$ cat src/rtl/addsub_sel_unit.sv
// Registered add/subtract slice with a 2:1 mux on the B operand and carry/overflow/zero flags.
// Define ADDSUB_SAT_EN to get unsigned saturating results instead of modulo wrap-around.
module addsub_sel_unit #(
  parameter int WIDTH = 8
) (
  input  logic             clk,
  input  logic             reset,
  input  logic             in_valid,
  input  logic [WIDTH-1:0] dataa,
  input  logic [WIDTH-1:0] datab,
  input  logic [WIDTH-1:0] datac,
  input  logic             sel_b,
  input  logic             add_sub,
  output logic             out_valid,
  output logic [WIDTH-1:0] result,
  output logic             carry_out,
  output logic             overflow,
  output logic             zero
);

  logic [WIDTH-1:0] bSel;
  logic [WIDTH-1:0] bOperand;
  logic [WIDTH:0]   sumExt;
  logic [WIDTH-1:0] rawResult;
  logic             carryRaw;
  logic             ovfRaw;

  logic [WIDTH-1:0] result_d, result_q;
  logic             carry_d, carry_q;
  logic             ovf_d, ovf_q;
  logic             valid_q;

  assign bSel = sel_b ? datac : datab;

  // Subtraction reuses the adder: A + ~B + 1, with the +1 entering as the carry-in.
  always_comb begin
    bOperand  = add_sub ? bSel : ~bSel;
    sumExt    = {1'b0, dataa} + {1'b0, bOperand} + {{WIDTH{1'b0}}, ~add_sub};
    rawResult = sumExt[WIDTH-1:0];
    carryRaw  = add_sub ? sumExt[WIDTH] : ~sumExt[WIDTH];
    if (add_sub) begin
      ovfRaw = (dataa[WIDTH-1] == bSel[WIDTH-1]) && (rawResult[WIDTH-1] != dataa[WIDTH-1]);
    end else begin
      ovfRaw = (dataa[WIDTH-1] != bSel[WIDTH-1]) && (rawResult[WIDTH-1] != dataa[WIDTH-1]);
    end
  end

  always_comb begin
    result_d = rawResult;
    carry_d  = carryRaw;
    ovf_d    = ovfRaw;
`ifdef ADDSUB_SAT_EN
    // Clamp on unsigned carry/borrow; flags still describe the unclamped operation.
    if (carryRaw) begin
      result_d = add_sub ? {WIDTH{1'b1}} : {WIDTH{1'b0}};
    end
`endif
  end

  always_ff @(posedge clk) begin
    if (reset) begin
      result_q <= '0;
      carry_q  <= 1'b0;
      ovf_q    <= 1'b0;
      valid_q  <= 1'b0;
    end else begin
      valid_q <= in_valid;
      if (in_valid) begin
        result_q <= result_d;
        carry_q  <= carry_d;
        ovf_q    <= ovf_d;
      end
    end
  end

  assign out_valid = valid_q;
  assign result    = result_q;
  assign carry_out = carry_q;
  assign overflow  = ovf_q;
  assign zero      = (result_q == '0);

endmodule

$ cat config.mk
export PLATFORM = ihp-sg13g2
export DESIGN_NAME = addsub_sel_unit
export DESIGN_NICKNAME = d
export VERILOG_FILES = /design/src/rtl/addsub_sel_unit.sv
export SDC_FILE = /design/constraint.sdc
export NUM_CORES = 1
export LEC_CHECK = 0
export CORE_UTILIZATION = 35
export CTS_BUF_LIST = sg13g2_buf_8
export DETAILED_ROUTE_END_ITERATION = 10
export DONT_BUFFER_PORTS = 1
export GPL_ROUTABILITY_DRIVEN = 0
export PLACE_DENSITY = 0.47
export SLEW_MARGIN = 40
export SYNTH_ARGS = -nofsm -noshare
export SYNTH_HDL_FRONTEND = slang
export SYNTH_SLANG_ARGS = --single-unit
$ cat constraint.sdc
create_clock -name clk -period 4.05 [get_ports clk]
set_input_delay 0 -clock clk [delete_from_list [all_inputs] [get_ports clk]]
set_output_delay 0 -clock clk [all_outputs]
set_load 0.01 [all_outputs]
==> tab_implementation.tex, run 1 <==
\begin{tabular}{lr}
\hline
Metric & Value \\
\hline
\multicolumn{2}{l}{\textbf{Run status}} \\
\quad Status & finished with violations \\
\quad Failing checks & hold timing \\
\multicolumn{2}{l}{\textbf{Yosys}} \\
\quad Mean post-synth cell area & 14.8 um\^{}2 \\
\quad Total standard cell area after synthesis & 2020 um\^{}2 \\
\quad Count of warnings emitted by yosys & 1 \\
\quad Synthesized flop and latch total & 11 \\
\quad Gate count of the mapped netlist & 136 \\
\quad Sequential fraction of the synthesis area & 26.7\% \\
\quad Post-synthesis cell type count & 31 \\
\multicolumn{2}{l}{\textbf{Die}} \\
\quad Tapcells inserted & 0 \\
\quad Die footprint & 12300 um\^{}2 \\
\quad I/O pin count & 41 \\
\quad Floorplan die height & 111 um \\
\quad Initial Util & 37.2\% \\
\quad Row count & 19 \\
\quad Standard cell core area & 5410 um\^{}2 \\
\quad Die width & 111 um \\
\multicolumn{2}{l}{\textbf{STA}} \\
\quad Final Hold Viols & 2 \\
\quad Relative slew slack & 89.9\% \\
\quad Final critical-path share of the clock period & 31.2\% \\
\quad Post-Route Setup TNS & 0 ns \\
\quad Setup violations, final & 0 \\
\quad Final count of pins violating max slew & 0 \\
\quad Setup repair after global routing missed its margin & no \\
\quad Clock period minus final worst setup slack & 1.26 ns \\
\quad Worst Skew & 0 ns \\
\quad Final Hold Slack & -0.00482 ns \\
\quad Worst slew pin tran & 0.254 ns \\
\quad Peak clock frequency supported by timing & 0.792 GHz \\
\quad Pins over their fanout limit & 0 \\
\multicolumn{2}{l}{\textbf{Finish}} \\
\quad Fraction of final layout cells with drive strength greater than 1 & 13.5\% \\
\quad Final standard cell utilization of the core & 39.1\% \\
\quad Synthesis-to-layout area growth & 4.95\% \\
\quad Fillers & 345 \\
\quad NumNets Final & 178 \\
\quad Total inserted antenna cells & 0 \\
\multicolumn{2}{l}{\textbf{GRT}} \\
\quad Global-route total usage across every layer & 4.40\% \\
\quad First-pass GRT wire length & 6060 um \\
\quad Remaining global-route overflow & 0 \\
\quad Antenna violations before repair & 0 \\
\quad Via count of the first global-routing pass & 976 \\
\quad Largest net degree at the start of global routing & 19 \\
\multicolumn{2}{l}{\textbf{Power}} \\
\quad Net switching component of the power & 0.0721 mW \\
\quad Logic pwr share & 24.5\% \\
\quad Pwr per Cell Area & 157 nW/um\^{}2 \\
\quad Proportion of power drawn by the clock network & 24.4\% \\
\quad Pint & 0.261 mW \\
\quad Power share of the sequential group & 51.1\% \\
\quad Sw frac & 21.7\% \\
\quad Leakage power summed over all cells & 217 nW \\
\quad Worst ir drop on vdd & 0.469 mV \\
\multicolumn{2}{l}{\textbf{Critical path}} \\
\quad Cell with the most instances on the worst path & sg13g2\_a221oi\_1 \\
\quad Worst path buffer plus inverter count & 0 \\
\quad Category of the worst setup path launch point & input pin \\
\quad Required time of the critical path & 4.05 ns \\
\quad Setup crit end kind & register \\
\quad Worst path top cell family by delay & compound AO/OA/AOI/OAI gates \\
\quad Category of the most critical setup path & input pin to register \\
\quad Sequence of cells on the critical path & mux2\_2 -> xnor2\_1 -> a221oi\_1 -> a221oi\_1 -> o21ai\_1 -> mux2\_1 -> a21oi\_2 \\
\quad Number of stages on the worst setup path & 7 \\
\quad WP data arrival & 1.27 ns \\
\quad Highest cell delay on the worst timing path & 0.23 ns \\
\quad Slowest cell on the critical path & sg13g2\_a221oi\_1 \\
\quad Register-to-Register Path Depth & 3 \\
\quad Reg-to-reg slack, setup & 3.50 ns \\
\quad Maximum net fanout on the critical path & 8 \\
\multicolumn{2}{l}{\textbf{Hold path}} \\
\quad Hold-critical path depth & 2 \\
\quad Kind of path behind the tightest hold check & input pin to register \\
\multicolumn{2}{l}{\textbf{Drt}} \\
\quad Avg Vias per Cell & 6.18 \\
\quad Number of routed nets with antenna violations & 0 \\
\quad Residual DRC & 0 \\
\quad DRT Wirelength & 3790 um \\
\quad Detailed-route via count & 914 \\
\quad Drt pass-1 iters & 4 \\
\quad Average wire length per cell after detail routing & 25.6 um \\
\quad Initial drt markers & 32 \\
\multicolumn{2}{l}{\textbf{Clock tree}} \\
\quad Clock Sinks & 11 \\
\quad CTS HTree Levels & 1 \\
\quad Clock-pin slew reported for the worst setup and hold paths after clock tree synthesis & 0.03 ns \\
\quad Quantity of gates resized following cts & 0 \\
\quad Number of clock buffers inserted by TritonCTS & 3 \\
\quad Number of buffers between clock root and the deepest sink & 2 \\
\quad Clock latency reported for the late side of the worst-skew pair & 0.12 ns \\
\quad Clock tree from TritonCTS & done \\
\quad Root buffer selected by CTS & sg13g2\_buf\_8 \\
\multicolumn{2}{l}{\textbf{Placed design}} \\
\quad DP HPWL & 3160 um \\
\quad Number of buffers added on ports & 0 \\
\multicolumn{2}{l}{\textbf{Job}} \\
\quad Number of violations of the max-capacitance limit & 0 \\
\hline
\end{tabular}
## synthesized netlist by cell type
| cell type | count | area share, % |
|---|---|---|
| sg13g2_a22oi_1 | 1 | 0.54 |
| sg13g2_dfrbpq_1 | 11 | 27 |
| sg13g2_inv_2 | 1 | 0.36 |
| sg13g2_nand4_1 | 2 | 1.1 |
| sg13g2_a221oi_1 | 3 | 2.2 |
| sg13g2_nand2b_1 | 5 | 2.3 |
| sg13g2_buf_2 | 1 | 0.45 |
| sg13g2_nor4_1 | 2 | 1.1 |
| sg13g2_nand3_1 | 3 | 1.4 |
| sg13g2_xnor2_1 | 14 | 10 |
| sg13g2_or3_2 | 1 | 0.72 |
| sg13g2_nand2_1 | 8 | 2.9 |
| sg13g2_mux2_2 | 12 | 12 |
| sg13g2_mux2_1 | 5 | 4.5 |
| sg13g2_nor3_1 | 1 | 0.45 |
| sg13g2_or2_1 | 1 | 0.45 |
| sg13g2_a21o_1 | 3 | 1.9 |
| sg13g2_inv_1 | 4 | 1.1 |
| sg13g2_buf_4 | 3 | 2.2 |
| sg13g2_buf_16 | 1 | 2.3 |
| sg13g2_nand3b_1 | 1 | 0.63 |
| sg13g2_tiehi | 1 | 0.36 |
| sg13g2_xor2_1 | 4 | 2.9 |
| sg13g2_or4_2 | 1 | 0.81 |
| sg13g2_a21oi_2 | 2 | 1.4 |
| sg13g2_and3_1 | 1 | 0.63 |
| sg13g2_a21oi_1 | 12 | 5.4 |
| sg13g2_and2_1 | 3 | 1.4 |
| sg13g2_nor2_1 | 10 | 3.6 |
| sg13g2_nor2b_1 | 7 | 3.2 |
| sg13g2_o21ai_1 | 12 | 5.4 |
## stage by stage
| step | power (mW) | instance area [um^2] | instances | setup WS [ns] |
|---|---|---|---|---|
| detailed placement | 0.251 | 1990 | 141 | 2.66 |
| CTS | 0.336 | 2120 | 148 | 2.79 |
| floorplan | 0.244 | 2090 | 146 | 2.73 |
| finish | 0.333 | 2120 | 148 | 2.79 |
| global route | 0.354 | 2120 | 148 | 2.66 |
| global placement | 0.250 | 1990 | 141 | 2.68 |
## what timing repair did
item	CTS	global route
setup buffers	0	0
hold buffers	3	0
endpoints found under the hold margin	10	0
setup endpoints to repair	0	0
## cell families after synthesis
family	count (synthesis)	synth area share, %
flip-flops	11	26.7
AND/OR/NAND/NOR	46	20.4
other	1	0.360
AO/OA/AOI/OAI	33	16.8
multiplexers	17	16.4
buffers and inverters	10	6.30
XOR/XNOR	18	13.0
## cell usage in the layout, fill, tap and decap left out, drive strengths merged, types with 4 or more instances in the layout
cell type   n
mux2       17
xnor2      14
a21oi      14
o21ai      12
dfrbpq     11
tiehi      11
nor2       10
nand2       8
nor2b       7
inv         6
nand2b      5
xor2        4
## final timing paths
kind                                               end                    from
worst max-delay path             overflow$_SDFFE_PP0P_                   sel_b
worst max register to register  result[4]$_SDFFE_PP0P_  result[4]$_SDFFE_PP0P_
worst min register to register  result[7]$_SDFFE_PP0P_  result[7]$_SDFFE_PP0P_
worst min-delay path            result[2]$_SDFFE_PP0P_                in_valid
## final cells by class
type	count	area (um^2)	area share [%]
tie cells	11	79.8	3.77
multi-input cells	114	1340	63.5
clock inverters	1	5.44	0.257
clock buffers	3	70.8	3.34
flip-flops and latches	11	539	25.5
inverters	5	29.0	1.37
repair buffers	3	49.0	2.32
## state kept, by name, summed over array words and instances (netlist names)
| register | count |
|---|---|
| out_valid | 1 |
| overflow | 1 |
| carry_out | 1 |
| result | 8 |
## metal layers
| metal | routed length, um | global-route usage, % | vias up |
|---|---|---|---|
| Metal4 | 48 | 0 | 0 |
| Metal2 | 1830 | 10.2 | 406 |
| Metal3 | 1910 | 7.72 | 8 |
| Metal1 | - | - | 500 |
| Metal5 | 0 | 0 | - |
## power groups by stage
stage | clock network [mW] | registers [mW] | logic (mW)
after floorplan | 0 | 0.169 | 0.0754
after global placement | 0 | 0.172 | 0.0783
after detailed placement | 0 | 0.172 | 0.0794
after CTS | 0.0829 | 0.171 | 0.0824
after global routing | 0.0896 | 0.172 | 0.0923
final | 0.0814 | 0.170 | 0.0816
Power figures use the tool's default switching activity.
==> run 2: changes to the inputs <==
--- a/config.mk
+++ b/config.mk
@@ -5,12 +5,13 @@
 export SDC_FILE = /design/constraint.sdc
 export NUM_CORES = 1
 export LEC_CHECK = 0
+export ABC_AREA = 1
 export CORE_UTILIZATION = 35
 export CTS_BUF_LIST = sg13g2_buf_8
 export DETAILED_ROUTE_END_ITERATION = 10
 export DONT_BUFFER_PORTS = 1
 export GPL_ROUTABILITY_DRIVEN = 0
-export PLACE_DENSITY = 0.47
+export PLACE_DENSITY = 0.49
 export SLEW_MARGIN = 40
 export SYNTH_ARGS = -nofsm -noshare
 export SYNTH_HDL_FRONTEND = slang
==> constraint.sdc (replaced) <==
create_clock -name clk -period 1 [get_ports clk]
set_input_delay 0 -clock clk [delete_from_list [all_inputs] [get_ports clk]]
set_output_delay 0 -clock clk [all_outputs]
set_load 0.01 [all_outputs]
==> tab_implementation.tex, run 2 <==
\begin{tabular}{lr}
\hline
Metric & Value \\
\hline
\multicolumn{2}{l}{\textbf{Critical path}} \\
\quad Category of the worst setup path launch point & input pin \\
\quad Launching point of the worst reg2reg path & result[0]\$\_SDFFE\_PP0P\_ \\
\quad Maximum net fanout on the critical path & 14 (+6) \\
\quad Category of the most critical setup path & input pin to register \\
\quad Required time of the critical path & 1.01 ns (-3.04 ns) \\
\quad Timing startpoint of the critical path & sel\_b \\
\quad Register-to-Register Path Depth & 3 (unchanged) \\
\quad Setup crit end kind & register \\
\quad WP data arrival & 1.09 ns (-0.18 ns) \\
\quad Terminus of the critical flop-to-flop path & result[0]\$\_SDFFE\_PP0P\_ \\
\quad Reg-to-reg slack, setup & 0.13 ns (-3.37 ns) \\
\multicolumn{2}{l}{\textbf{STA}} \\
\quad Final Hold Slack & -0.0540 ns (-0.0491 ns) \\
\quad Final critical-path share of the clock period & 108\% \\
\quad Setup repair after global routing missed its margin & yes \\
\quad Setup violations, final & 4 (+4) \\
\quad Worst Skew & 0 ns (unchanged) \\
\quad Final count of pins violating max slew & 0 (unchanged) \\
\quad Peak clock frequency supported by timing & 0.926 GHz \\
\quad Post-Route Setup TNS & -0.248 ns (-0.248 ns) \\
\quad Clock period minus final worst setup slack & 1.08 ns \\
\quad Fin worst setup slack & -0.0803 ns (-2.87 ns) \\
\quad Worst slew pin tran & 0.163 ns (-0.0908 ns) \\
\quad Relative slew slack & 93.5\% (+3.6 points) \\
\quad Final Hold Viols & 8 (+6) \\
\quad Pins over their fanout limit & 0 (unchanged) \\
\multicolumn{2}{l}{\textbf{Die}} \\
\quad Die width & 102 um (-7.9\%) \\
\quad Floorplan die height & 102 um (-7.9\%) \\
\quad Die footprint & 10400 um\^{}2 (-15\%) \\
\quad Row count & 17 (-2) \\
\quad Tapcells inserted & 0 (unchanged) \\
\quad Standard cell core area & 4290 um\^{}2 (-21\%) \\
\quad I/O pin count & 41 (unchanged) \\
\quad Initial Util & 36.7\% (-0.51 points) \\
\multicolumn{2}{l}{\textbf{Drt}} \\
\quad DRT Wirelength & 3060 um (-19\%) \\
\quad Residual DRC & 0 (unchanged) \\
\quad Initial drt markers & 20 (-38\%) \\
\quad Number of routed nets with antenna violations & 0 (unchanged) \\
\quad Average wire length per cell after detail routing & 19.8 um (-23\%) \\
\quad Detailed-route via count & 778 (-15\%) \\
\quad Drt pass-1 iters & 2 (-2) \\
\quad Avg Vias per Cell & 5.02 (-19\%) \\
\multicolumn{2}{l}{\textbf{Clock tree}} \\
\quad Clock Sinks & 11 (unchanged) \\
\quad Clock-pin slew reported for the worst setup and hold paths after clock tree synthesis & 0.03 ns (about the same) \\
\quad CTS HTree Levels & 1 (unchanged) \\
\quad Number of buffers between clock root and the deepest sink & 2 (unchanged) \\
\quad Clock tree from TritonCTS & done \\
\quad Clock latency reported for the late side of the worst-skew pair & 0.13 ns (about the same) \\
\quad Root buffer selected by CTS & sg13g2\_buf\_8 \\
\quad Cts-stage hold buffer count & 5 (+2) \\
\quad Number of clock buffers inserted by TritonCTS & 3 (unchanged) \\
\multicolumn{2}{l}{\textbf{Run status}} \\
\quad Status & finished with violations \\
\quad Failing checks & hold timing, setup timing \\
\multicolumn{2}{l}{\textbf{Finish}} \\
\quad Synthesis-to-layout area growth & 25.3\% \\
\quad Total inserted antenna cells & 0 (unchanged) \\
\quad Fillers & 286 (-17\%) \\
\quad Post-route design area & 1970 um\^{}2 (-6.7\%) \\
\quad Fraction of final layout cells with drive strength greater than 1 & 16.1\% (+2.6 points) \\
\quad Final std cells w/o fill & 155 (+4.7\%) \\
\quad NumNets Final & 185 (+3.9\%) \\
\quad Most used cells in the layout excluding fill and tap cells & sg13g2\_buf\_1, sg13g2\_nand2\_2, sg13g2\_o21ai\_1 \\
\quad Leading cell type in the layout, fill and taps excluded & sg13g2\_buf\_1 \\
\quad Max FFs per register & 8 (unchanged) \\
\quad Final standard cell utilization of the core & 46.0\% (+7.0 points) \\
\multicolumn{2}{l}{\textbf{GRT}} \\
\quad Largest net degree at the start of global routing & 21 (+2) \\
\quad Via count of the first global-routing pass & 889 (-8.9\%) \\
\quad First-pass GRT wire length & 5010 um (-17\%) \\
\quad Remaining global-route overflow & 0 (unchanged) \\
\quad Global-route total usage across every layer & 4.37\% (-0.037 points) \\
\quad Antenna violations before repair & 0 (unchanged) \\
\multicolumn{2}{l}{\textbf{Power}} \\
\quad Design Power & 1.35 mW (+300\%) \\
\quad Worst ir drop on vdd & 3.22 mV (+590\%) \\
\quad Pwr per Cell Area & 682 nW/um\^{}2 (+330\%) \\
\quad Leakage power summed over all cells & 153 nW (-30\%) \\
\multicolumn{2}{l}{\textbf{Yosys}} \\
\quad Mean post-synth cell area & 13.9 um\^{}2 (-6.0\%) \\
\quad Post-synthesis cell type count & 21 (-32\%) \\
\quad Count of warnings emitted by yosys & 1 (unchanged) \\
\quad Total standard cell area after synthesis & 1570 um\^{}2 (-22\%) \\
\quad Gate count of the mapped netlist & 113 (-17\%) \\
\quad Most common cell in the synthesized netlist & sg13g2\_nand2\_1 \\
\quad Synthesized flop and latch total & 11 (unchanged) \\
\quad Top post-synthesis cells by count & sg13g2\_nand2\_1, sg13g2\_o21ai\_1, sg13g2\_xnor2\_1, sg13g2\_nand2\_2, sg13g2\_dfrbpq\_1 \\
\quad Share of Yosys cell area claimed by the top area cell type & 34.2\% (+7.5 points) \\
\quad Most common flop cell mapped by yosys & sg13g2\_dfrbpq\_1 \\
\quad Synth area leader & sg13g2\_dfrbpq\_1 \\
\quad Leading post-synthesis cells by cell area & sg13g2\_dfrbpq\_1, sg13g2\_xnor2\_1, sg13g2\_o21ai\_1 \\
\quad Sequential fraction of the synthesis area & 34.2\% (+7.5 points) \\
\multicolumn{2}{l}{\textbf{Job}} \\
\quad Number of violations of the max-capacitance limit & 0 (unchanged) \\
\multicolumn{2}{l}{\textbf{Hold path}} \\
\quad Start point of the worst hold path & in\_valid \\
\quad Hold-critical path depth & 1 (-1) \\
\quad Worst Hold Endpoint & result[4]\$\_SDFFE\_PP0P\_ \\
\quad Kind of path behind the tightest hold check & input pin to register \\
\multicolumn{2}{l}{\textbf{Placed design}} \\
\quad Setup Slack @ Placement & -0.195 ns (-2.85 ns) \\
\quad Placed Instances & 141 (unchanged) \\
\quad DP HPWL & 2530 um (-20\%) \\
\quad Placed cell area & 1770 um\^{}2 (-11\%) \\
\quad Number of buffers added on ports & 0 (unchanged) \\
\hline
\end{tabular}
==> run 2: power breakdown <==
group,total (mW),internal (mW),switching (mW)
clock network,0.335,0.224,0.111
registers,0.689,0.653,0.0352
logic,0.323,0.166,0.157
==> run 2: how the worst max path moves through the flow <==
| stage | end | slack [ns] | depth (start not counted) |
|---|---|---|---|
| finish | carry_out$_SDFFE_PP0P_ | -0.08 | 18 |
| global route | result[5]$_SDFFE_PP0P_ | -0.20 | 16 |
| CTS | carry_out$_SDFFE_PP0P_ | -0.05 | 17 |
| detailed placement | carry_out$_SDFFE_PP0P_ | -0.20 | 17 |
| global placement | result[7]$_SDFFE_PP0P_ | -0.16 | 17 |
| floorplan | carry_out$_SDFFE_PP0P_ | -0.17 | 18 |
==> run 2: cells by family after synthesis <==
kind of cell / Yosys count / share of synthesized area, %
AND/OR/NAND/NOR: 46 / 26.0
AO/OA/AOI/OAI: 28 / 16.8
XOR/XNOR: 19 / 17.5
flip-flops: 11 / 34.2
buffers and inverters: 8 / 4.95
other: 1 / 0.461
==> run 2: per-layer routing <==
metal | global-route usage (%) | vias up | routed length (um)
Metal3 | 7.57 | 2 | 1550
Metal1 | - | 455 | -
Metal4 | 0 | 0 | 2
Metal5 | 0 | - | 0
Metal2 | 10.2 | 321 | 1510
==> run 2: layout make-up <==
class,count,area (um^2),area share [%]
clock inverters,1,5.44,0.276
clock buffers,3,70.8,3.58
flip-flops and latches,11,539,27.3
inverters,5,45.4,2.30
multi-input cells,93,974,49.4
tie cells,11,79.8,4.04
repair buffers,31,259,13.1
==> run 2: critical path: stages <==
cell,delay [ns]
sg13g2_inv_8,0.02
sg13g2_nand2_1,0.04
sg13g2_nand2_2,0.04
sg13g2_xnor2_1,0.11
sg13g2_xnor2_1,0.12
sg13g2_o21ai_1,0.14
sg13g2_nand2_1,0.08
sg13g2_nand2_2,0.04
sg13g2_nand2_2,0.04
sg13g2_nand2_2,0.04
sg13g2_nand2_2,0.04
sg13g2_nand2_2,0.04
sg13g2_nand2_2,0.06
sg13g2_nand2_2,0.05
sg13g2_nand2_2,0.05
sg13g2_nand3_1,0.05
sg13g2_nand2_2,0.06
sg13g2_a21oi_2,0.05
==> run 2: timing repair <==
action / 4_1_cts / 5_1_grt
pin swaps: 5 / 6
endpoints found under the setup margin: 3 / 8
resized for setup: 3 / 3
setup buffers: 7 / 2
endpoints found under the hold margin: 11 / 7
==> run 3: changes to the inputs <==
--- a/config.mk
+++ b/config.mk
@@ -12,6 +12,7 @@
 export DONT_BUFFER_PORTS = 1
 export GPL_ROUTABILITY_DRIVEN = 0
 export PLACE_DENSITY = 0.49
+export REMOVE_ABC_BUFFERS = 1
 export SLEW_MARGIN = 40
 export SYNTH_ARGS = -nofsm -noshare
 export SYNTH_HDL_FRONTEND = slang
==> tab_implementation.tex, run 3 (same netlist as run 2, synthesis figures left out) <==
\begin{tabular}{lr}
\hline
Metric & Value \\
\hline
\multicolumn{2}{l}{\textbf{Critical path}} \\
\quad WP data arrival & 1.05 ns (-0.04 ns) \\
\quad Highest cell delay on the worst timing path & 0.14 ns (about the same) \\
\quad Maximum net fanout on the critical path & 3 (-11) \\
\quad Terminus of the critical flop-to-flop path & result[0]\$\_SDFFE\_PP0P\_ \\
\quad Cell with the most instances on the worst path & sg13g2\_nand2\_2 \\
\quad Category of the most critical setup path & input pin to register \\
\quad Worst path top cell family by delay & simple AND/OR/NAND/NOR gates \\
\quad Worst path buffer plus inverter count & 0 (-1) \\
\quad Reg-to-reg slack, setup & 0.13 ns (about the same) \\
\quad Category of the worst setup path launch point & input pin \\
\quad Sequence of cells on the critical path & nand2\_1 -> nand2\_2 -> o21ai\_1 -> a21oi\_2 -> o21ai\_1 -> nand2\_1 -> nand2\_2 -> nand2\_2 -> nand2\_2 -> nand2\_2 -> nand2\_2 -> nand2\_2 -> nand2\_2 -> nand2\_2 -> nand3\_1 -> nand2\_2 -> a21oi\_2 \\
\quad Slowest cell on the critical path & sg13g2\_o21ai\_1 \\
\quad Launching point of the worst reg2reg path & result[0]\$\_SDFFE\_PP0P\_ \\
\quad Register-to-Register Path Depth & 3 (unchanged) \\
\quad Required time of the critical path & 1.01 ns (about the same) \\
\quad Setup crit end kind & register \\
\multicolumn{2}{l}{\textbf{Die}} \\
\quad Row count & 17 (unchanged) \\
\quad Die width & 102 um (unchanged) \\
\quad Standard cell core area & 4290 um\^{}2 (unchanged) \\
\quad Die footprint & 10400 um\^{}2 (unchanged) \\
\quad I/O pin count & 41 (unchanged) \\
\quad Initial Util & 36.7\% (unchanged) \\
\quad Floorplan die height & 102 um (unchanged) \\
\quad Tapcells inserted & 0 (unchanged) \\
\multicolumn{2}{l}{\textbf{STA}} \\
\quad Worst slew pin tran & 0.157 ns (-0.00611 ns) \\
\quad Final Hold Slack & -0.0563 ns (-0.00239 ns) \\
\quad Final Hold Viols & 8 (unchanged) \\
\quad Fin worst setup slack & -0.0431 ns (+0.0372 ns) \\
\quad Final count of pins violating max slew & 0 (unchanged) \\
\quad Peak clock frequency supported by timing & 0.959 GHz (+3.6\%) \\
\quad Setup violations, final & 5 (+1) \\
\quad Clock period minus final worst setup slack & 1.04 ns (-0.0372 ns) \\
\quad Pins over their fanout limit & 0 (unchanged) \\
\quad Setup repair after global routing missed its margin & yes \\
\quad Relative slew slack & 93.7\% (+0.24 points) \\
\quad Final critical-path share of the clock period & 104\% (-3.7 points) \\
\quad Worst Skew & 0 ns (unchanged) \\
\quad Post-Route Setup TNS & -0.133 ns (+0.115 ns) \\
\multicolumn{2}{l}{\textbf{Drt}} \\
\quad DRT Wirelength & 3180 um (+3.7\%) \\
\quad Number of routed nets with antenna violations & 0 (unchanged) \\
\quad Avg Vias per Cell & 5.03 (+0.24\%) \\
\quad Initial drt markers & 41 (+110\%) \\
\quad Detailed-route via count & 800 (+2.8\%) \\
\quad Drt pass-1 iters & 4 (+2) \\
\quad Residual DRC & 0 (unchanged) \\
\quad Average wire length per cell after detail routing & 20.0 um (+1.1\%) \\
\multicolumn{2}{l}{\textbf{Power}} \\
\quad Worst ir drop on vdd & 3.73 mV (+16\%) \\
\quad Leakage power summed over all cells & 150 nW (-1.9\%) \\
\quad Design Power & 1.34 mW (-0.24\%) \\
\quad Pwr per Cell Area & 674 nW/um\^{}2 (-1.2\%) \\
\multicolumn{2}{l}{\textbf{Hold path}} \\
\quad Start point of the worst hold path & in\_valid \\
\quad Worst Hold Endpoint & carry\_out\$\_SDFFE\_PP0P\_ \\
\quad Hold-critical path depth & 1 (unchanged) \\
\quad Kind of path behind the tightest hold check & input pin to register \\
\multicolumn{2}{l}{\textbf{Clock tree}} \\
\quad Clock latency reported for the late side of the worst-skew pair & 0.13 ns (about the same) \\
\quad CTS HTree Levels & 1 (unchanged) \\
\quad Number of clock buffers inserted by TritonCTS & 3 (unchanged) \\
\quad Cts-stage hold buffer count & 4 (-1) \\
\quad Clock-pin slew reported for the worst setup and hold paths after clock tree synthesis & 0.03 ns (about the same) \\
\quad Number of buffers between clock root and the deepest sink & 2 (unchanged) \\
\quad Clock Sinks & 11 (unchanged) \\
\quad Root buffer selected by CTS & sg13g2\_buf\_8 \\
\quad Clock tree from TritonCTS & done \\
\multicolumn{2}{l}{\textbf{GRT}} \\
\quad Remaining global-route overflow & 0 (unchanged) \\
\quad Largest net degree at the start of global routing & 21 (unchanged) \\
\quad Via count of the first global-routing pass & 844 (-5.1\%) \\
\quad Global-route total usage across every layer & 4.37\% (unchanged) \\
\quad First-pass GRT wire length & 4970 um (-0.86\%) \\
\quad Antenna violations before repair & 0 (unchanged) \\
\multicolumn{2}{l}{\textbf{Finish}} \\
\quad Post-route design area & 1990 um\^{}2 (+1.0\%) \\
\quad Max FFs per register & 8 (unchanged) \\
\quad Storage cell area & 539 um\^{}2 (unchanged) \\
\quad Fraction of final layout cells with drive strength greater than 1 & 15.7\% (-0.41 points) \\
\quad Synthesis-to-layout area growth & 26.6\% \\
\quad Leading cell type in the layout, fill and taps excluded & sg13g2\_buf\_1 \\
\quad NumNets Final & 189 (+2.2\%) \\
\quad Multi-input gate area in the final layout & 971 um\^{}2 (-0.37\%) \\
\quad Fillers & 286 (unchanged) \\
\quad Total inserted antenna cells & 0 (unchanged) \\
\quad Most used cells in the layout excluding fill and tap cells & sg13g2\_buf\_1, sg13g2\_nand2\_2, sg13g2\_o21ai\_1 \\
\multicolumn{2}{l}{\textbf{Job}} \\
\quad Number of violations of the max-capacitance limit & 0 (unchanged) \\
\multicolumn{2}{l}{\textbf{Placed design}} \\
\quad Placed cell area & 1750 um\^{}2 (-1.0\%) \\
\quad Setup Slack @ Placement & -0.203 ns (-0.00775 ns) \\
\quad Number of buffers added on ports & 0 (unchanged) \\
\quad DP HPWL & 2610 um (+3.4\%) \\
\multicolumn{2}{l}{\textbf{Run status}} \\
\quad Status & finished with violations \\
\quad Failing checks & hold timing, setup timing \\
\hline
\end{tabular}
## run 3: worst register-to-register path, delay by kind of cell (launching register included)
kind,cells,stage delay [ns]
buffers and inverters,1,0.38
DFF,1,0.21
AOI/OAI and AO/OA,2,0.16
## run 3: through the flow
step	utilization (%)	cells
finish	46.5	159
detailed placement	40.9	140
floorplan	-	120
global route	46.5	159
global placement	40.9	140
CTS	47.1	162
## run 3: cell type report
class | instances | area share, %
inverter | 5 | 2.27
clock inverter | 1 | 0.273
tie | 11 | 4.00
sequential | 11 | 27.0
timing repair buffer | 35 | 14.2
multi-input combinational | 93 | 48.7
clock buffer | 3 | 3.55
## run 3: worst max-delay path by stage
stage,start,end,slack [ns],cells after the start
2_1_floorplan,datac[0],carry_out$_SDFFE_PP0P_,-0.17,17
3_3_place_gp,sel_b,carry_out$_SDFFE_PP0P_,-0.16,19
3_5_place_dp,sel_b,overflow$_SDFFE_PP0P_,-0.20,16
4_1_cts,sel_b,carry_out$_SDFFE_PP0P_,-0.04,18
5_1_grt,sel_b,carry_out$_SDFFE_PP0P_,-0.15,18
6_report,datac[0],carry_out$_SDFFE_PP0P_,-0.04,17
## run 3: what timing repair did
item                                    CTS  global route
pin swaps                                 4             4
resized for setup                         5             2
endpoints found under the setup margin    3             7
endpoints found under the hold margin    11             8
setup buffers                            14             1
## run 3: per-layer routing
layer	track usage, %	vias up	wire (um)	share of wire [%]
Metal1	-	462	-	-
Metal2	11.2	330	1620	51
Metal3	6.89	8	1500	47
Metal4	0	0	56	1.8
Metal5	0	-	0	0
## run 3: where the power goes
group,internal (mW),switching (mW)
logic,0.166,0.155
registers,0.653,0.0350
clock network,0.224,0.110
total,1.04,0.300
